The PDK used here is ASAP7 with modified .lib files: the timing, capacitance and power values were changed, while the .lef, .gds and wire RC files are unchanged. All results below are for the modified .lib, and differ from what the original PDK gives.

## config.mk

```make
export PLATFORM = asap7
export DESIGN_NAME = mole_hit_detector
export DESIGN_NICKNAME = d
export VERILOG_FILES = /design/src/rtl/game_pkg.sv /design/src/rtl/button_debouncer.sv /design/src/rtl/mole_hit_detector.sv
export SDC_FILE = /design/constraint.sdc
export NUM_CORES = 1
export LEC_CHECK = 0
export ABC_AREA = 1
export BC_NLDM_LIB_FILES = /design/modified/asap7sc7p5t_AO_RVT_FF_nldm_211120.lib /design/modified/asap7sc7p5t_INVBUF_RVT_FF_nldm_220122.lib /design/modified/asap7sc7p5t_OA_RVT_FF_nldm_211120.lib /design/modified/asap7sc7p5t_SIMPLE_RVT_FF_nldm_211120.lib /design/modified/asap7sc7p5t_SEQ_RVT_FF_nldm_220123.lib
export BUFFER_PORTS_ARGS = -buffer_cell BUFx2_ASAP7_75t_R
export CAP_MARGIN = 10
export CELL_PAD_IN_SITES_DETAIL_PLACEMENT = 1
export CELL_PAD_IN_SITES_GLOBAL_PLACEMENT = 1
export CORE_MARGIN = 2.5
export CORE_UTILIZATION = 42
export CORNER = BC
export CTS_CLUSTER_DIAMETER = 25
export DETAILED_ROUTE_END_ITERATION = 16
export PLACE_DENSITY = 0.74
export SETUP_SLACK_MARGIN = 40.0
export SYNTH_ARGS = -nofsm -noshare
export SYNTH_HDL_FRONTEND = slang
export SYNTH_HIERARCHICAL = 1
export SYNTH_MINIMUM_KEEP_SIZE = 0
export SYNTH_SLANG_ARGS = --single-unit
```

## constraint.sdc

```tcl
# times in ps, capacitances in fF
create_clock -name clk -period 130 [get_ports clk]
set_clock_uncertainty 5 [all_clocks]
set_input_delay 13 -clock clk [delete_from_list [all_inputs] [get_ports clk]]
set_output_delay 13 -clock clk [all_outputs]
set_load 2 [all_outputs]
```

## src/rtl/game_pkg.sv

```systemverilog
// Shared game constants and helpers used by the mole generator, hit detector and top level.
package game_pkg;

  localparam int NUM_HOLES       = 4;
  localparam int DEBOUNCE_CYCLES = 4;

  typedef enum logic [1:0] {
    EV_NONE = 2'd0,
    EV_HIT  = 2'd1,
    EV_MISS = 2'd2
  } press_ev_t;

  // Index width for n holes; a single hole still needs one bit.
  function automatic int idx_width(input int n);
    int w;
    w = 0;
    while ((1 << w) < n) w++;
    return (w < 1) ? 1 : w;
  endfunction

endpackage

```

## src/rtl/button_debouncer.sv

```systemverilog
// Two-flop synchronizer followed by a counter-based debouncer for one raw button.
module button_debouncer #(
  parameter int DEBOUNCE_CYCLES = 4,
  parameter int CNT_W           = 16
) (
  input  logic clk,
  input  logic rst,
  input  logic raw,
  output logic level
);

  logic             s1, s2, stable;
  logic [CNT_W-1:0] cnt;

  always_ff @(posedge clk) begin
    if (rst) begin
      s1     <= 1'b0;
      s2     <= 1'b0;
      stable <= 1'b0;
      cnt    <= '0;
    end else begin
      s1 <= raw;
      s2 <= s1;
      // Any return to the stable level restarts the count, so short glitches die here.
      if (s2 == stable) begin
        cnt <= '0;
      end else if (cnt == CNT_W'(DEBOUNCE_CYCLES - 1)) begin
        stable <= s2;
        cnt    <= '0;
      end else begin
        cnt <= cnt + 1'b1;
      end
    end
  end

  assign level = stable;

endmodule

```

## src/rtl/mole_hit_detector.sv

```systemverilog
// Debounces per-hole buttons and scores each press against the mole-active mask,
// emitting single-cycle hit/miss events for the score counter.
module mole_hit_detector
  import game_pkg::*;
#(
  parameter int NUM_HOLES       = game_pkg::NUM_HOLES,
  parameter int DEBOUNCE_CYCLES = game_pkg::DEBOUNCE_CYCLES,
  parameter int CNT_W           = 16
) (
  input  logic                              clk,
  input  logic                              rst,
  input  logic                              enable,
  input  logic                              clear,
  input  logic [NUM_HOLES-1:0]              btn_raw,
  input  logic [NUM_HOLES-1:0]              mole_active,
  output logic                              hit_pulse,
  output logic                              miss_pulse,
  output logic [idx_width(NUM_HOLES)-1:0]   hit_index,
  output logic [NUM_HOLES-1:0]              btn_level
);

  localparam int IDX_W = idx_width(NUM_HOLES);

  logic [NUM_HOLES-1:0] level, level_d, press;
  logic [NUM_HOLES-1:0] consumed, consumed_nxt;
  logic                 sel_vld;
  logic [IDX_W-1:0]     sel_idx;
  press_ev_t            ev;

  genvar g;
  generate
    for (g = 0; g < NUM_HOLES; g++) begin : g_hole
      button_debouncer #(
        .DEBOUNCE_CYCLES (DEBOUNCE_CYCLES),
        .CNT_W           (CNT_W)
      ) u_deb (
        .clk   (clk),
        .rst   (rst),
        .raw   (btn_raw[g]),
        .level (level[g])
      );
    end
  endgenerate

  assign press     = level & ~level_d;
  assign btn_level = level;

  // Lowest-index press wins; simultaneous presses on higher holes are dropped.
  always_comb begin
    sel_vld = 1'b0;
    sel_idx = '0;
    for (int i = NUM_HOLES - 1; i >= 0; i--) begin
      if (press[i]) begin
        sel_vld = 1'b1;
        sel_idx = IDX_W'(i);
      end
    end
  end

  always_comb begin
    ev           = EV_NONE;
    consumed_nxt = consumed & mole_active;
    if (clear) begin
      consumed_nxt = '0;
    end else if (enable && sel_vld) begin
      if (mole_active[sel_idx] && !consumed[sel_idx]) begin
        ev                    = EV_HIT;
        consumed_nxt[sel_idx] = 1'b1;
      end else begin
        ev = EV_MISS;
      end
    end
  end

  always_ff @(posedge clk) begin
    if (rst) begin
      level_d    <= '0;
      consumed   <= '0;
      hit_pulse  <= 1'b0;
      miss_pulse <= 1'b0;
      hit_index  <= '0;
    end else begin
      level_d    <= level;
      consumed   <= consumed_nxt;
      hit_pulse  <= (ev == EV_HIT);
      miss_pulse <= (ev == EV_MISS);
      if (ev != EV_NONE) hit_index <= sel_idx;
    end
  end

endmodule

```

## asap7_excerpts/config.mk

```make
# Some lines of asap7/config.mk
# A value set with ?= is a default, which the design's own settings replace.
export DONT_USE_CELLS          = *x1p*_ASAP7* *xp*_ASAP7*
export DONT_USE_CELLS          += SDF* ICG*
export PLACE_DENSITY ?= 0.60
export MIN_ROUTING_LAYER       ?= M2
export MIN_CLK_ROUTING_LAYER   ?= M4
export MAX_ROUTING_LAYER       ?= M7
```

## asap7_excerpts/tech.lef

```lef
# Some lines of asap7/lef/asap7_tech_1x_201209.lef
LAYER M1
  TYPE ROUTING ;
  DIRECTION VERTICAL ;
  PITCH 0.036 ;
  WIDTH 0.018 ;
END M1
LAYER M2
  TYPE ROUTING ;
  DIRECTION HORIZONTAL ;
  WIDTH 0.018 ;
  PITCH 0.045 0.036 ;
END M2
LAYER M3
  TYPE ROUTING ;
  DIRECTION VERTICAL ;
  PITCH 0.036 ;
  WIDTH 0.018 ;
END M3
LAYER M4
  TYPE ROUTING ;
  DIRECTION HORIZONTAL ;
  PITCH 0.048 ;
  WIDTH 0.024 ;
END M4
LAYER M5
  TYPE ROUTING ;
  DIRECTION VERTICAL ;
  PITCH 0.048 ;
  WIDTH 0.024 ;
END M5
LAYER M6
  TYPE ROUTING ;
  DIRECTION HORIZONTAL ;
  PITCH 0.064 ;
  WIDTH 0.032 ;
END M6
LAYER M7
  TYPE ROUTING ;
  DIRECTION VERTICAL ;
  PITCH 0.064 ;
  WIDTH 0.032 ;
  TYPE ROUTING ;
  DIRECTION VERTICAL ;
END M7
# Some lines of asap7/lef/asap7sc7p5t_28_R_1x_220121a.lef
SITE asap7sc7p5t
  CLASS CORE ;
  SIZE 0.054 BY 0.270 ;
END asap7sc7p5t
```

## asap7_excerpts/setRC.tcl

```tcl
# Some lines of asap7/setRC.tcl
# Resistance in kohm and capacitance in fF, per um of wire. Final timing uses extracted values instead.
set_layer_rc -layer M2 -resistance 4.62311E-02 -capacitance 1.84542E-01
set_layer_rc -layer M3 -resistance 3.63251E-02 -capacitance 1.53955E-01
set_layer_rc -layer M4 -resistance 2.03083E-02 -capacitance 1.89434E-01
set_layer_rc -layer M5 -resistance 1.93005E-02 -capacitance 1.71593E-01
set_layer_rc -layer M6 -resistance 1.18619E-02 -capacitance 1.76146E-01
set_layer_rc -layer M7 -resistance 1.25311E-02 -capacitance 1.47030E-01
set_wire_rc -signal -resistance 3.23151E-02 -capacitance 1.73323E-01
set_wire_rc -clock -resistance 5.13971E-02 -capacitance 1.44549E-01
```

## asap7_excerpts/modified/cells.lib

```liberty
/* modified .lib (not the original values) */
/* Excerpt of the modified library that the flow read. Cells: for some kinds of gate, the type with
   the most total area after synthesis of the first run. Some cells of the worst setup path after
   synthesis of the first run are included. Delay tables are given for some arcs of that path, cut
   to the rows and columns near its slews and loads. Where several tables fit an arc's edges, the
   slowest sets its delay; tables that set no delay on this path are left out. The other tables are
   samples, cut to their first index points. All files have the units and conditions of the first.
   Everything else is left out. */
/* /design/modified/asap7sc7p5t_AO_RVT_FF_nldm_211120.lib (modified) */
library (asap7sc7p5t_AO_RVT_FF_nldm_211120) {
  delay_model : table_lookup;
  capacitive_load_unit (1,ff);
  leakage_power_unit : "1pW";
  time_unit : "1ps";
  voltage_unit : "1V";
  nom_voltage : 0.77;
  lu_table_template (delay_template_7x7_x1) {
    variable_1 : input_net_transition;
    variable_2 : total_output_net_capacitance;
  }
  cell (AOI21x1_ASAP7_75t_R) {
    area : 0.11664;
    leakage_power () {
      value : 77.5609;
    }
    pin (Y) {
      direction : output;
      function : "(!A1 * !B) + (!A2 * !B)";
      max_capacitance : 23.04;
      timing () {
        related_pin : "B";
        timing_sense : negative_unate;
        timing_type : combinational;
        when : "(A1 * !A2)";
        cell_rise (delay_template_7x7_x1) {
          index_1 ("5, 10, 20");
          index_2 ("5.76, 11.52");
          values ( \
            "14.6042, 24.9888", \
            "15.6734, 26.0542", \
            "17.9568, 28.2752" \
          );
        }
      }
    }
    pin (A1) {
      direction : input;
      capacitance : 1.05382;
    }
    pin (A2) {
      direction : input;
      capacitance : 0.926304;
    }
    pin (B) {
      direction : input;
      capacitance : 1.05538;
    }
  }
}
/* /design/modified/asap7sc7p5t_INVBUF_RVT_FF_nldm_220122.lib (modified) */
library (asap7sc7p5t_INVBUF_RVT_FF_nldm_211120) {
  lu_table_template (delay_template_7x7_x1) {
    variable_1 : input_net_transition;
    variable_2 : total_output_net_capacitance;
  }
  cell (BUFx12f_ASAP7_75t_R) {
    area : 0.26244;
    leakage_power () {
      value : 469.674;
    }
    pin (Y) {
      direction : output;
      function : "A";
      max_capacitance : 368.64;
      timing () {
        related_pin : "A";
        timing_sense : positive_unate;
        timing_type : combinational;
        cell_rise (delay_template_7x7_x1) {
          index_1 ("5, 10");
          index_2 ("5.76, 11.52");
          values ( \
            "8.59173, 9.9491", \
            "9.70177, 11.0561" \
          );
        }
      }
    }
    pin (A) {
      direction : input;
      capacitance : 2.47166;
    }
  }
  cell (INVx1_ASAP7_75t_R) {
    area : 0.04374;
    leakage_power () {
      value : 30.6592;
    }
    pin (Y) {
      direction : output;
      function : "!A";
      max_capacitance : 46.08;
      timing () {
        related_pin : "A";
        timing_sense : negative_unate;
        timing_type : combinational;
        cell_rise (delay_template_7x7_x1) {
          index_1 ("5, 10, 20, 40");
          index_2 ("5.76, 11.52, 23.04");
          values ( \
            "19.7937, 35.9638, 68.2765", \
            "21.6009, 37.7384, 69.9579", \
            "25.3354, 41.4215, 73.5659", \
            "32.7512, 49.0923, 81.3653" \
          );
        }
      }
    }
    pin (A) {
      direction : input;
      capacitance : 0.731576;
    }
  }
}
/* /design/modified/asap7sc7p5t_OA_RVT_FF_nldm_211120.lib (modified) */
library (asap7sc7p5t_OA_RVT_FF_nldm_211120) {
  lu_table_template (delay_template_7x7_x1) {
    variable_1 : input_net_transition;
    variable_2 : total_output_net_capacitance;
  }
  cell (OAI21x1_ASAP7_75t_R) {
    area : 0.11664;
    leakage_power () {
      value : 107.142;
    }
    pin (Y) {
      direction : output;
      function : "(!A1 * !A2) + (!B)";
      max_capacitance : 46.08;
      timing () {
        related_pin : "A1";
        timing_sense : negative_unate;
        timing_type : combinational;
        cell_rise (delay_template_7x7_x1) {
          index_1 ("5, 10, 20");
          index_2 ("0.72, 1.44, 2.88");
          values ( \
            "9.91133, 12.4021, 17.2211", \
            "11.8684, 14.32, 19.1538", \
            "15.1345, 18.1669, 23.3448" \
          );
        }
      }
    }
    pin (A1) {
      direction : input;
      capacitance : 0.954192;
    }
    pin (A2) {
      direction : input;
      capacitance : 0.830768;
    }
    pin (B) {
      direction : input;
      capacitance : 1.06175;
    }
  }
}
/* /design/modified/asap7sc7p5t_SIMPLE_RVT_FF_nldm_211120.lib (modified) */
library (asap7sc7p5t_SIMPLE_RVT_FF_nldm_250407) {
  lu_table_template (delay_template_7x7) {
    variable_1 : input_net_transition;
    variable_2 : total_output_net_capacitance;
  }
  power_lut_template (power_template_7x7) {
    variable_1 : input_transition_time;
    variable_2 : total_output_net_capacitance;
  }
  cell (AND2x2_ASAP7_75t_R) {
    area : 0.08748;
    cell_leakage_power : 136.17;
    leakage_power () {
      value : 136.17;
    }
    pin (Y) {
      direction : output;
      function : "(A * B)";
      max_capacitance : 92.16;
      timing () {
        related_pin : "A";
        timing_sense : positive_unate;
        timing_type : combinational;
        cell_rise (delay_template_7x7) {
          index_1 ("5, 10, 20");
          index_2 ("1.44, 2.88");
          values ( \
            "12.9006, 15.1096", \
            "13.7617, 15.9686", \
            "15.2984, 17.517" \
          );
        }
      }
    }
    pin (A) {
      direction : input;
      capacitance : 0.458077;
    }
    pin (B) {
      direction : input;
      capacitance : 0.467379;
    }
  }
  cell (NAND2x1_ASAP7_75t_R) {
    area : 0.08748;
    cell_leakage_power : 67.9112;
    leakage_power () {
      value : 67.9112;
    }
    pin (Y) {
      direction : output;
      function : "(!A) + (!B)";
      max_capacitance : 46.08;
      timing () {
        related_pin : "B";
        timing_sense : negative_unate;
        timing_type : combinational;
        cell_fall (delay_template_7x7) {
          index_1 ("5, 10, 20");
          index_2 ("0.72, 1.44");
          values ( \
            "3.55573, 4.62675", \
            "4.35022, 5.63279", \
            "5.26853, 6.97107" \
          );
        }
      }
      internal_power () {
        related_pin : "B";
        rise_power (power_template_7x7) {
          index_1 ("5, 10");
          index_2 ("0.72, 1.44");
          values ( \
            "0.411797, 0.450228", \
            "0.375583, 0.408926" \
          );
        }
      }
    }
    pin (A) {
      direction : input;
      capacitance : 1.01424;
    }
    pin (B) {
      direction : input;
      capacitance : 1.01572;
    }
  }
  cell (NOR2x1_ASAP7_75t_R) {
    area : 0.08748;
    cell_leakage_power : 35.3221;
    leakage_power () {
      value : 35.3221;
    }
    pin (Y) {
      direction : output;
      function : "(!A * !B)";
      max_capacitance : 46.08;
      timing () {
        related_pin : "A";
        timing_sense : negative_unate;
        timing_type : combinational;
        cell_fall (delay_template_7x7) {
          index_1 ("5, 10, 20, 40");
          index_2 ("0.72, 1.44, 2.88");
          values ( \
            "5.08557, 6.38816, 8.90191", \
            "6.18645, 7.50192, 10.0306", \
            "7.861, 9.52854, 12.3252", \
            "10.119, 12.3134, 15.948" \
          );
        }
      }
      internal_power () {
        related_pin : "B";
        rise_power (power_template_7x7) {
          index_1 ("5, 10, 20");
          index_2 ("0.72, 1.44, 2.88");
          values ( \
            "0.874165, 0.894367, 0.910616", \
            "0.851704, 0.868458, 0.890536", \
            "0.847735, 0.856236, 0.870317" \
          );
        }
      }
    }
    pin (A) {
      direction : input;
      capacitance : 1.1657;
    }
    pin (B) {
      direction : input;
      capacitance : 1.18148;
    }
  }
  cell (OR2x2_ASAP7_75t_R) {
    area : 0.08748;
    cell_leakage_power : 89.7112;
    leakage_power () {
      value : 89.7112;
    }
    pin (Y) {
      direction : output;
      function : "(A) + (B)";
      max_capacitance : 92.16;
      timing () {
        related_pin : "A";
        timing_sense : positive_unate;
        timing_type : combinational;
        cell_rise (delay_template_7x7) {
          index_1 ("5, 10, 20");
          index_2 ("1.44, 2.88");
          values ( \
            "13.2838, 15.4743", \
            "14.7353, 16.92", \
            "17.4709, 19.6556" \
          );
        }
      }
    }
    pin (A) {
      direction : input;
      capacitance : 0.442072;
    }
    pin (B) {
      direction : input;
      capacitance : 0.440472;
    }
  }
  cell (XOR2x2_ASAP7_75t_R) {
    area : 0.16038;
    cell_leakage_power : 175.069;
    leakage_power () {
      value : 175.069;
    }
    pin (Y) {
      direction : output;
      function : "(A * !B) + (!A * B)";
      max_capacitance : 92.16;
      timing () {
        related_pin : "A";
        timing_sense : non_unate;
        timing_type : combinational;
        cell_rise (delay_template_7x7) {
          index_1 ("5, 10");
          index_2 ("1.44, 2.88");
          values ( \
            "16.899, 18.7903", \
            "17.9725, 19.8668" \
          );
        }
      }
    }
    pin (A) {
      direction : input;
      capacitance : 0.975909;
    }
    pin (B) {
      direction : input;
      capacitance : 1.06011;
    }
  }
}
/* /design/modified/asap7sc7p5t_SEQ_RVT_FF_nldm_220123.lib (modified) */
library (asap7sc7p5t_SEQ_RVT_FF_nldm_220123) {
  lu_table_template (delay_template_7x7) {
    variable_1 : input_net_transition;
    variable_2 : total_output_net_capacitance;
  }
  power_lut_template (passive_power_template_7x1) {
    variable_1 : input_transition_time;
  }
  cell (DFFHQNx1_ASAP7_75t_R) {
    area : 0.2916;
    leakage_power () {
      value : 204.949;
    }
    pin (QN) {
      direction : output;
      function : "IQN";
      max_capacitance : 46.08;
      timing () {
        related_pin : "CLK";
        timing_sense : non_unate;
        timing_type : rising_edge;
        cell_fall (delay_template_7x7) {
          index_1 ("5, 10");
          index_2 ("0.72, 1.44, 2.88");
          values ( \
            "30.9322, 34.3574, 39.9029", \
            "32.3962, 35.8244, 41.3712" \
          );
        }
      }
    }
    pin (CLK) {
      direction : input;
      capacitance : 0.50635;
      internal_power () {
        when : "(!D * !QN)";
        fall_power (passive_power_template_7x1) {
          index_1 ("5, 10, 20");
          values ( \
            "0.861327, 0.854374, 0.848186" \
          );
        }
      }
    }
    pin (D) {
      direction : input;
      capacitance : 0.602709;
    }
    ff (IQN,IQNN) {
      clocked_on : "CLK";
      next_state : "!D";
    }
  }
}
```

The following results are with the modified .lib, not the original.
Word level (Yosys, flattened, before mapping)
Index checks and enable logic that the tools add are counted.
Widths: inputs -> output; s select.
{"block": "totals", "word_cells": 78, "inputBits": 12, "ff_bits": 88}
{"block": "classes", "eq_ne": 10, "addsub": 4, "mux": 19, "bitwise_logic": 8, "order_cmp": 2, "reduce_logical": 14}
{"cell": "$add 16x1->16 const B", "count": 4}
{"cell": "$eq 16x2->1 const B", "count": 4}
{"cell": "$mux 2", "count": 7}
{"cell": "$reduce_or 3->1", "count": 4}
{"cell": "$and 4x4->4", "count": 2}
{"cell": "$mux 4", "count": 2}
{"cell": "$reduce_and 2->1", "count": 4}
{"cell": "$mux 1", "count": 7}
{"cell": "$bmux 1 s2", "count": 2}
{"cell": "$eq 1x1->1", "count": 4}
{"cell": "$not 1->1", "count": 4}
{"cell": "$not 4->4", "count": 1}
{"cell": "$or 4x4->4", "count": 1}
{"cell": "$logic_and 1x1->1", "count": 3}
{"cell": "$lt 2x3->1 const B", "count": 1}
{"cell": "$demux 1 s2", "count": 1}
{"cell": "$eq 2x1->1 const B", "count": 1}
{"cell": "$eq 2x2->1 const B", "count": 1}
{"cell": "$ge 2x1->1 const B", "count": 1}
{"cell": "$reduce_bool 2->1", "count": 1}
{"cell": "$reduce_or 2->1", "count": 1}
{"cell": "$logic_not 1->1", "count": 1}

Logic depth before layout (Yosys ltp)
Gate-level depths: netlist of the first run.
{"block": "depth", "word_depth": 14, "mapped_depth": 10}

By module
Netlist of the first run, hierarchy kept.
{"mod": "button_debouncer", "area_per_inst_um2": 16.490, "instances": 4, "cells_each": 133, "seq_area_each_um2": 5.540}
{"mod": "mole_hit_detector", "area_per_inst_um2": 10.235, "instances": 1, "cells_each": 83, "seq_area_each_um2": 3.499}

Worst setup path after synthesis of the first run
No wires, ideal clock.
{"block": "synth_timing", "path_type": "register to register", "startpoint": "register g_hole[0].u_deb.stable", "endpoint": "register consumed[0]", "setup_ps": 14.8, "synth_period_minus_slack_ps": 155.1, "setup_slack_ps": -25.1, "stages_incl_launch_ff": 10, "arrival_ps": 135.3, "cell_sequence": "DFFHQNx1 INVx1 NAND2x2 NAND2x2 NOR2x1 NAND2x1 NAND2x1 AOI21x1 NAND3x1 AOI21x1"}
{"block": "synth_between", "elab_chain_cells": 9}
{"item": "from (decl)", "line": "button_debouncer.sv:12", "rtl": "logic s1, s2, stable;"}
{"item": "from (signal assigned)", "line": "button_debouncer.sv:19", "rtl": "stable <= 1'b0;"}
{"item": "from (signal assigned)", "line": "button_debouncer.sv:28", "rtl": "stable <= s2;"}
{"item": "$and 4x4->4 (*)", "line": "mole_hit_detector.sv:45", "rtl": "assign press = level & ~level_d;"}
{"item": "$mux 2", "line": "mole_hit_detector.sv:53", "rtl": "if (press[i]) begin"}
{"item": "$lt 2x3->1 (implied by the code) or $ge 2x1->1 (tied branches)", "line": "mole_hit_detector.sv:68", "rtl": "consumed_nxt[sel_idx] = 1'b1;"}
{"item": "$logic_and 1x1->1 (implied by the code)", "line": "mole_hit_detector.sv:68"}
{"item": "$mux 1 (implied by the code)", "line": "mole_hit_detector.sv:68"}
{"item": "$demux 1 s2", "line": "mole_hit_detector.sv:68"}
{"item": "$or 4x4->4 (no source line)"}
{"item": "$mux 4", "line": "mole_hit_detector.sv:66", "rtl": "if (mole_active[sel_idx] && !consumed[sel_idx]) begin"}
{"item": "$mux 4 (*)", "line": "mole_hit_detector.sv:65", "rtl": "end else if (enable && sel_vld) begin"}
{"item": "to (signal assigned)", "line": "mole_hit_detector.sv:84", "rtl": "consumed <= consumed_nxt;"}
{"item": "to (decl)", "line": "mole_hit_detector.sv:25", "rtl": "logic [NUM_HOLES-1:0] consumed, consumed_nxt;"}
Every way passes the cells marked *; elsewhere a longest branch is shown, timed or not. The select of a mux whose other input is x is not followed.
A chain may end at the register's enable or synchronous reset.

Worst setup path after layout of the first run
{"block": "layout_timing", "startpoint": "register g_hole[3].u_deb.stable", "endpoint": "register consumed[2]"}
{"block": "layout_between", "elab_chain_cells": 12}
{"item": "from (decl)", "line": "button_debouncer.sv:12"}
{"item": "from (signal assigned)", "line": "button_debouncer.sv:19"}
{"item": "from (signal assigned)", "line": "button_debouncer.sv:28"}
{"item": "$and 4x4->4 (*)", "line": "mole_hit_detector.sv:45"}
{"item": "$mux 2 (4 in a row)", "line": "mole_hit_detector.sv:53"}
{"item": "$lt 2x3->1 (implied by the code) or $ge 2x1->1 (tied branches)", "line": "mole_hit_detector.sv:68"}
{"item": "$logic_and 1x1->1 (implied by the code)", "line": "mole_hit_detector.sv:68"}
{"item": "$mux 1 (implied by the code)", "line": "mole_hit_detector.sv:68"}
{"item": "$demux 1 s2", "line": "mole_hit_detector.sv:68"}
{"item": "$or 4x4->4 (no source line)"}
{"item": "$mux 4", "line": "mole_hit_detector.sv:66"}
{"item": "$mux 4 (*)", "line": "mole_hit_detector.sv:65"}
Marks and branches as above.

Use of the excerpt's cells after synthesis of the first run
{"cell_type": "DFFHQNx1", "count": 88, "area_um2": 25.661}
{"cell_type": "NOR2x1", "count": 131, "area_um2": 11.460}
{"cell_type": "NAND2x1", "count": 121, "area_um2": 10.585}
{"cell_type": "XOR2x2", "count": 28, "area_um2": 4.491}
{"cell_type": "AOI21x1", "count": 38, "area_um2": 4.432}
{"cell_type": "INVx1", "count": 93, "area_um2": 4.068}
{"cell_type": "AND2x2", "count": 16, "area_um2": 1.400}
{"cell_type": "BUFx12f", "count": 4, "area_um2": 1.050}
{"cell_type": "OAI21x1", "count": 4, "area_um2": 0.467}
{"cell_type": "OR2x2", "count": 2, "area_um2": 0.175}
{"cell_type": "other types (10)", "count": 90, "area_um2": 12.408}
{"cell_type": "all cells", "count": 615, "area_um2": 76.195}

Cell delays on the worst setup path before layout of the first run
No wires, ideal clock.
{"block": "synth_launch", "path_type": "register to register", "launch_clock_arrival_ps": 0.0}
{"cell_type": "DFFHQNx1", "arc": "CLK to QN", "edge_in_out": "rise to fall", "input_slew_ps": 0.0, "fanout": 2, "output_load_fF": 1.71, "arc_delay_ps": 33.9}
{"cell_type": "INVx1", "arc": "A to Y", "edge_in_out": "fall to rise", "input_slew_ps": 18.0, "fanout": 5, "output_load_fF": 6.53, "arc_delay_ps": 26.7}
{"cell_type": "NAND2x2", "arc": "B to Y", "edge_in_out": "rise to fall", "input_slew_ps": 44.1, "fanout": 4, "output_load_fF": 4.88, "arc_delay_ps": 11.5}
{"cell_type": "NAND2x2", "arc": "A to Y", "edge_in_out": "fall to rise", "input_slew_ps": 15.3, "fanout": 4, "output_load_fF": 4.85, "arc_delay_ps": 11.1}
{"cell_type": "NOR2x1", "arc": "A to Y", "edge_in_out": "rise to fall", "input_slew_ps": 14.6, "fanout": 3, "output_load_fF": 2.49, "arc_delay_ps": 10.4}
{"cell_type": "NAND2x1", "arc": "B to Y", "edge_in_out": "fall to rise", "input_slew_ps": 13.0, "fanout": 1, "output_load_fF": 1.01, "arc_delay_ps": 6.6}
{"cell_type": "NAND2x1", "arc": "B to Y", "edge_in_out": "rise to fall", "input_slew_ps": 8.9, "fanout": 1, "output_load_fF": 1.05, "arc_delay_ps": 4.7}
{"cell_type": "AOI21x1", "arc": "B to Y", "edge_in_out": "fall to rise", "input_slew_ps": 5.9, "fanout": 6, "output_load_fF": 7.25, "arc_delay_ps": 17.5}
{"cell_type": "NAND3x1", "arc": "B to Y", "edge_in_out": "rise to fall", "input_slew_ps": 33.0, "fanout": 1, "output_load_fF": 0.93, "arc_delay_ps": 7.1}
{"cell_type": "AOI21x1", "arc": "A2 to Y", "edge_in_out": "fall to rise", "input_slew_ps": 8.9, "fanout": 1, "output_load_fF": 0.60, "arc_delay_ps": 5.8}
{"block": "synth_path_end", "arrival_ps": 135.3, "required_time_ps": 110.2, "setup_slack_ps": -25.1}

The following results are with the modified .lib, not the original.
==> results.py, run 1 <==
metrics = {
    "clocking": {
        "clockBufferDepth": 2,
        "cts_root_buffer": "BUFx4",
        "path_clk_slew_ps": 14,
        "cts_sinks": 88,
        "cts_max_level": 3,
        "clk_latency_ps": 35,
        "cts_tree": "done",
        "cts_made_buffers": 9,
    },
    "sta": {
        "rsz0062_at_grt": "true",
        "report.final.slew_viol_count": 0,
        "tightestPinTransition_ps": 35.0,
        "setup_violations": 26,
        "fmax_mhz": 7070,
        "hold_ws_ps": 2.09,
        "hold_viol_final": 0,
        "min_period_ps": 141,
        "setup_slack_ps": -11.3,
        "fin_crit_sh_pct": 109,
        "finalSetupTns_ps": -97.9,
        "slew_headroom_pct": 89.1,
    },
    "hold_path": {
        "holdCritPathClass": "input pin to flip-flop",
        "hold-path-endpoint": "g_hole[0].u_deb/s2$_SDFF_PP0_",
        "worstHoldStart": "rst",
        "hold_depth": 4,
    },
    "floorplan": {
        "fp.dieH_um": 18.5,
        "die_w_um": 18.5,
        "coreArea_sq_um": 177,
        "io_pins": 20,
        "die-area_sq_um": 341,
        "start_util_pct": 43.0,
        "row_count": 49,
    },
    "synth": {
        "async_flop_share_pct": 0,
        "netlist_area_sq_um": 76.2,
        "synth_flop_cell": "DFFHQNx1",
        "syn_area_per_cell_sq_um": 0.124,
        "yosysTopAreaCellShare_pct": 33.7,
        "synth_cells": 615,
        "ys_warn_count": 36,
        "synth_seq_cells": 88,
        "seq_area_frac_synth_pct": 33.7,
        "ys_top_cells_by_area": "DFFHQNx1 (34%), NOR2x1 (15%), NAND2x1 (14%), NAND3x1 (7.6%), XOR2x2 (5.9%)",
        "synth_cell_types": 20,
        "syn_nets": 627,
        "yosysTopAreaCell": "DFFHQNx1",
    },
    "global_routing": {
        "use_m3_pct": 12.8,
        "grtUsagem2_pct": 10.7,
        "grt_overflow_total": 0,
        "grt_pass1_wl_mm": 2.51,
        "grt_use_m4_pct": 1.25,
        "grt_usage_pct": 5.49,
        "grt_pass1_vias": 5564,
        "grt.busiest_layer": "M3",
        "grt_max_degree": 14,
    },
    "power_and_ir_drop": {
        "switchingPower_w": 0.000389,
        "p_per_area_nw_per_um2": 20400,
        "pwr-share-clk_pct": 37.0,
        "seq_power_share_pct": 57.0,
        "peakVddDrop_mv": 6.41,
        "p_int_w": 0.00174,
        "p_sw_share_pct": 18.3,
        "leakage_nw": 82.5,
        "combinationalPowerShare_pct": 6.0,
    },
    "place": {
        "place_ws_ps": -12.5,
        "placed_cells": 840,
        "port_buffers": 19,
        "post-dp-hpwl_mm": 1.12,
        "place.gp.congestion": 0.515,
    },
    "critical_path": {
        "timing.rr.start": "g_hole[3].u_deb/level$_SDFFE_PP0P_",
        "r2r_end": "consumed[2]$_SDFF_PP0_",
        "crit_required_ps": 152,
        "worstSetupPathType": "flip-flop to flip-flop",
        "crit_family": "simple AND/OR/NAND/NOR gates",
        "path_buf_inv": 3,
        "crit_chain": "INVx2, NAND2x2, INVx2, NAND2x1, NOR2x1, NAND2x1, NAND2x1, AOI21x1, BUFx6f, NAND3x1, AOI21x1",
        "critPathMaxStageDelay_ps": 42,
        "cp.arrival_ps": 163,
        "reg2reg_depth": 11,
        "cp-start-kind": "flip-flop",
        "crit_path_top_delay_cell": "DFFHQNx1",
        "r2r_slack_ps": -11,
        "cp_max_fo": 6,
        "crit_top_cell": "NAND2x1",
        "crit_path_end_kind": "flip-flop",
    },
    "finish": {
        "n_antenna_cell": 0,
        "area_growth_pct": 36.8,
        "final_nets": 854,
        "drive_above_1_share_pct": 48.2,
        "utilization_pct": 58.8,
        "stdcell_count": 945,
    },
    "route": {
        "drt_iter0_drc": 30,
        "antenna_left": 0,
        "wl_per_cell_um": 1.68,
        "viasPerCell": 5.66,
        "route.detailed.drc": 0,
        "drt-pass1-iter-count": 3,
        "num_vias": 5350,
        "routed_wl_mm": 1.59,
    },
    "outcome": {
        "violations": "setup timing",
        "status": "finished with violations",
    },
    "flow_run": {
        "maxCapViolations": 0,
    },
}
==> stage by stage <==
| step | total power (W) | area [sq um] |
|---|---|---|
| finish | 0.00213 | 104 |
| global route | 0.00217 | 104 |
| CTS | 0.00212 | 101 |
| detailed placement | 0.00133 | 91.6 |
| global placement | 0.00133 | 91.6 |
| floorplan | 0.00131 | 78.4 |
==> area by class of cell <==
cell class | instances | area, sq um
multi-input cells | 420 | 48.3
repair buffers | 224 | 20.8
inverters | 99 | 4.91
flip-flops and latches | 88 | 25.8
well taps | 98 | 2.86
clock buffers | 16 | 1.52
fillers | 1291 | 73.0
==> worst max path at each step <==
stage                     slack, ps                     end                               start  cells past startpoint
after floorplan                 -15  consumed[0]$_SDFF_PP0_  g_hole[0].u_deb/level$_SDFFE_PP0P_                      9
after global placement           -9   miss_pulse$_SDFF_PP0_  g_hole[3].u_deb/level$_SDFFE_PP0P_                      8
after detailed placement        -13  consumed[2]$_SDFF_PP0_  g_hole[3].u_deb/level$_SDFFE_PP0P_                     10
after CTS                        -7  consumed[2]$_SDFF_PP0_  g_hole[3].u_deb/level$_SDFFE_PP0P_                     11
after global routing            -17  consumed[2]$_SDFF_PP0_  g_hole[3].u_deb/level$_SDFFE_PP0P_                     11
final                           -11  consumed[2]$_SDFF_PP0_  g_hole[3].u_deb/level$_SDFFE_PP0P_                     11
==> routing by layer <==
layer	wire [um]	vias to the layer above	share of wire, %
M5	29	0	1.8
M7	0	-	0
M2	607	2930	38
M4	53	23	3.3
M6	0	0	0
M3	901	97	57
M1	-	2300	-
==> layout by cell type (no fill, tap or decap), types with 4 or more instances in the layout <==
cell,count
NOR2x1,88
BUFx6f,26
BUFx3,160
NAND3x1,34
INVx4,4
XOR2x2,28
NAND2x2,24
AND2x4,4
BUFx2,41
AND2x2,12
DFFHQNx2,9
AOI211x1,5
NAND2x1,110
DFFHQNx1,79
NOR2x2,43
INVx2,20
AO21x1,8
AO21x2,4
OAI21x1,4
BUFx4,9
XNOR2x2,8
INVx1,72
AOI21x1,38
==> Yosys cell counts, types with 6 or more instances <==
master and number:
AND2x2 16, AO21x1 12, AOI21x1 38, DFFHQNx1 88, INVx1 93, INVx2 6
NAND2x1 121, NAND2x2 13, NAND3x1 36, NOR2x1 131, XNOR2x2 8, XOR2x2 28
==> sequential cells by signal (all words and copies together) (netlist names) <==
signal,flops
miss_pulse,1
g_hole.u_deb/s1,4
hit_pulse,1
g_hole.u_deb/level,4
level_d,4
g_hole.u_deb/s2,4
hit_index,2
g_hole.u_deb/cnt,64
consumed,4
==> repair_timing <==
action                                 CTS  global route
setup endpoints to repair               84            87
gates cloned                             3             0
setup buffers                           38            23
endpoints found under the hold margin   19             0
hold buffers                            25             0
pin swaps                               50            49
resized for setup                       72            24
==> cell families after synthesis <==
group           synth area share (%)
simple gates                    41.5
compound gates                  9.28
xor+xnor                        7.58
flops                           33.7
buf+inv                         7.94
==> power by group through the flow <==
| stage | clock network, W | logic, W | registers (W) |
|---|---|---|---|
| final | 0.000787 | 0.000127 | 0.00121 |
| after global routing | 0.000823 | 0.000132 | 0.00121 |
| after CTS | 0.000789 | 0.000122 | 0.00121 |
| after detailed placement | 0 | 0.0000810 | 0.00125 |
| after global placement | 0 | 0.0000802 | 0.00125 |
| after floorplan | 0 | 0.0000596 | 0.00125 |
==> worst register-to-register path, stage by stage, from the launching register on <==
cell      delay, ps
DFFHQNx1         42
INVx2            12
NAND2x2           9
INVx2             6
NAND2x1           9
NOR2x1            8
NAND2x1           7
NAND2x1           5
AOI21x1           7
BUFx6f           11
NAND3x1           7
AOI21x1           6
Power figures use the tool's default switching activity.
==> run 2: changes to the inputs <==
--- a/config.mk
+++ b/config.mk
@@ -17,6 +17,7 @@
 export CTS_CLUSTER_DIAMETER = 25
 export DETAILED_ROUTE_END_ITERATION = 16
 export PLACE_DENSITY = 0.74
+export RECOVER_POWER = 100
 export SETUP_SLACK_MARGIN = 40.0
 export SYNTH_ARGS = -nofsm -noshare
 export SYNTH_HDL_FRONTEND = slang
The following results are with the modified .lib, not the original.
==> run 2 against run 1 <==
The run still ends with setup timing unresolved. Design area is essentially flat. Global-route usage is the same. Clock power is essentially flat. Power is the same. Largest cell class unchanged. Sequential cell count is the same. Routed wire length is the same. Clock-buffer cell count is the same. Worst hold slack is the same. Sequential share of layout area is essentially flat. Die area is the same. Critical path depth is the same. Highest routed layer unchanged. Register-to-register slack is essentially flat.
==> results.py, run 2 (synthesis results as in run 1) <==
metrics = {
    "clocking": {
        "cts_sinks": 88,
        "cts_root_buffer": "BUFx4",
        "path_clk_slew_ps": 14,
        "cts_made_buffers": 9,
        "clockBufferDepth": 2,
        "cts_max_level": 3,
        "clk_latency_ps": 35,
        "cts_tree": "done",
    },
    "route": {
        "drt_iter0_drc": 30,
        "m3WireLength_um": 901,
        "routed_wl_mm": 1.59,
        "viasPerCell": 5.66,
        "drt-pass1-iter-count": 3,
        "num_vias": 5350,
        "m4_length_um": 53,
        "antenna_left": 0,
        "wl_m2_um": 607,
        "route.detailed.drc": 0,
        "wl_per_cell_um": 1.68,
    },
    "place": {
        "place.gp.congestion": 0.515,
        "place_ws_ps": -12.5,
        "post-dp-hpwl_mm": 1.12,
        "port_buffers": 19,
        "placed_area_sq_um": 91.6,
    },
    "power_and_ir_drop": {
        "leakage_nw": 82.5,
        "pwr-share-clk_pct": 37.0,
        "p_int_w": 0.00174,
        "p_per_area_nw_per_um2": 20400,
        "p_sw_share_pct": 18.3,
        "peakVddDrop_mv": 6.41,
        "switchingPower_w": 0.000389,
        "combinationalPowerShare_pct": 6.0,
        "seq_power_share_pct": 57.0,
        "finalPower_w": 0.00213,
    },
    "critical_path": {
        "critPathMaxStageDelay_ps": 42,
        "worstSetupPathType": "flip-flop to flip-flop",
        "crit_top_cell": "NAND2x1",
        "crit_chain": "INVx2, NAND2x2, INVx2, NAND2x1, NOR2x1, NAND2x1, NAND2x1, AOI21x1, BUFx6f, NAND3x1, AOI21x1",
        "cp_max_fo": 6,
        "cp.arrival_ps": 163,
        "crit_path_top_delay_cell": "DFFHQNx1",
        "cp-start-kind": "flip-flop",
        "crit_path_end_kind": "flip-flop",
        "crit_required_ps": 152,
        "timing.rr.start": "g_hole[3].u_deb/level$_SDFFE_PP0P_",
        "startpoint": "g_hole[3].u_deb/level$_SDFFE_PP0P_",
    },
    "global_routing": {
        "grtUsagem2_pct": 10.7,
        "grt.busiest_layer": "M3",
        "grt_pass1_vias": 5564,
        "grt_usage_pct": 5.49,
        "use_m3_pct": 12.8,
        "grt_overflow_total": 0,
        "grt_pass1_wl_mm": 2.51,
        "grt_use_m4_pct": 1.25,
        "grt_max_degree": 14,
    },
    "finish": {
        "layout_commonest_cell": "BUFx3",
        "register_area_sq_um": 25.8,
        "area_growth_pct": 36.8,
        "regMostFlops": "g_hole.u_deb/cnt",
        "multiInputGateArea_sq_um": 48.3,
        "n_antenna_cell": 0,
        "largest_reg_flops": 64,
        "drive_above_1_share_pct": 48.1,
        "utilization_pct": 58.8,
        "final_area_sq_um": 104,
        "final_nets": 854,
        "n_fill_cell": 1292,
        "mostFrequentLayoutCells": "BUFx3 (160), NAND2x1 (110), NOR2x1 (88)",
    },
    "floorplan": {
        "start_util_pct": 43.0,
        "die_w_um": 18.5,
        "die-area_sq_um": 341,
        "fp.dieH_um": 18.5,
        "row_count": 49,
        "io_pins": 20,
        "coreArea_sq_um": 177,
    },
    "sta": {
        "setup_slack_ps": -11.3,
        "tightestPinTransition_ps": 35.0,
        "setup_violations": 24,
        "finalSetupTns_ps": -96.8,
        "slew_headroom_pct": 89.1,
        "min_period_ps": 141,
        "report.final.slew_viol_count": 0,
        "rsz0062_at_grt": "true",
        "hold_viol_final": 0,
        "fmax_mhz": 7070,
        "fin_crit_sh_pct": 109,
    },
    "hold_path": {
        "worstHoldStart": "rst",
        "holdCritPathClass": "input pin to flip-flop",
    },
    "outcome": {
        "status": "finished with violations",
        "violations": "setup timing",
    },
    "flow_run": {
        "maxCapViolations": 0,
    },
}
-- run 2: changes by cell type in the layout (fill, tap and decap cells not counted) --
cell   previous run  this run
INVx2            20        19
INVx1            72        73
-- run 2: power by group through the flow --
stage	registers [W]	clock network, W	logic (W)
global placement	0.00125	0	0.0000802
global route	0.00121	0.000823	0.000132
CTS	0.00121	0.000789	0.000122
finish	0.00121	0.000787	0.000127
floorplan	0.00125	0	0.0000596
detailed placement	0.00125	0	0.0000810
-- run 2: cell type report --
| cell class | count | area share (%) |
|---|---|---|
| tap | 98 | 2.74 |
| inverter | 99 | 4.70 |
| clock buffer | 16 | 1.46 |
| sequential | 88 | 24.8 |
| multi-input combinational | 420 | 46.4 |
| timing repair buffer | 224 | 20.0 |
-- run 2: critical path, delay by kind of cell (launching register included) --
family | cells | cell delay (ps)
buf+inv | 3 | 28
simple gates | 6 | 43
flops | 1 | 42
compound gates | 2 | 13
-- run 2: worst paths after layout --
path / cells past startpoint / slack [ps] / endpoint
max: 11 / -11 / consumed[2]$_SDFF_PP0_
min: 4 / 2 / g_hole[0].u_deb/s2$_SDFF_PP0_
max reg2reg: 11 / -11 / consumed[2]$_SDFF_PP0_
min reg2reg: 1 / 25 / g_hole[3].u_deb/s2$_SDFF_PP0_
-- run 2: metrics by stage --
stage	cells	hold WS, ps
3_3_place_gp	840	17.7
4_1_cts	922	0.849
6_report	945	2.09
3_5_place_dp	840	17.8
5_1_grt	945	2.16
2_1_floorplan	615	2.34
-- run 2: routing by layer --
| metal | up-vias | share of wire, % |
|---|---|---|
| M7 | - | 0 |
| M6 | 0 | 0 |
| M5 | 0 | 1.8 |
| M4 | 23 | 3.3 |
| M3 | 97 | 57 |
| M2 | 2930 | 38 |
| M1 | 2300 | - |
-- run 2: what timing repair did --
action | in CTS | in global routing
hold buffers | 25 | 0
gates resized for setup | 72 | 24
endpoints found under the setup margin | 84 | 87
setup buffers | 38 | 23
endpoints found under the hold margin | 19 | 0
pin swaps | 50 | 49
cloned | 3 | 0
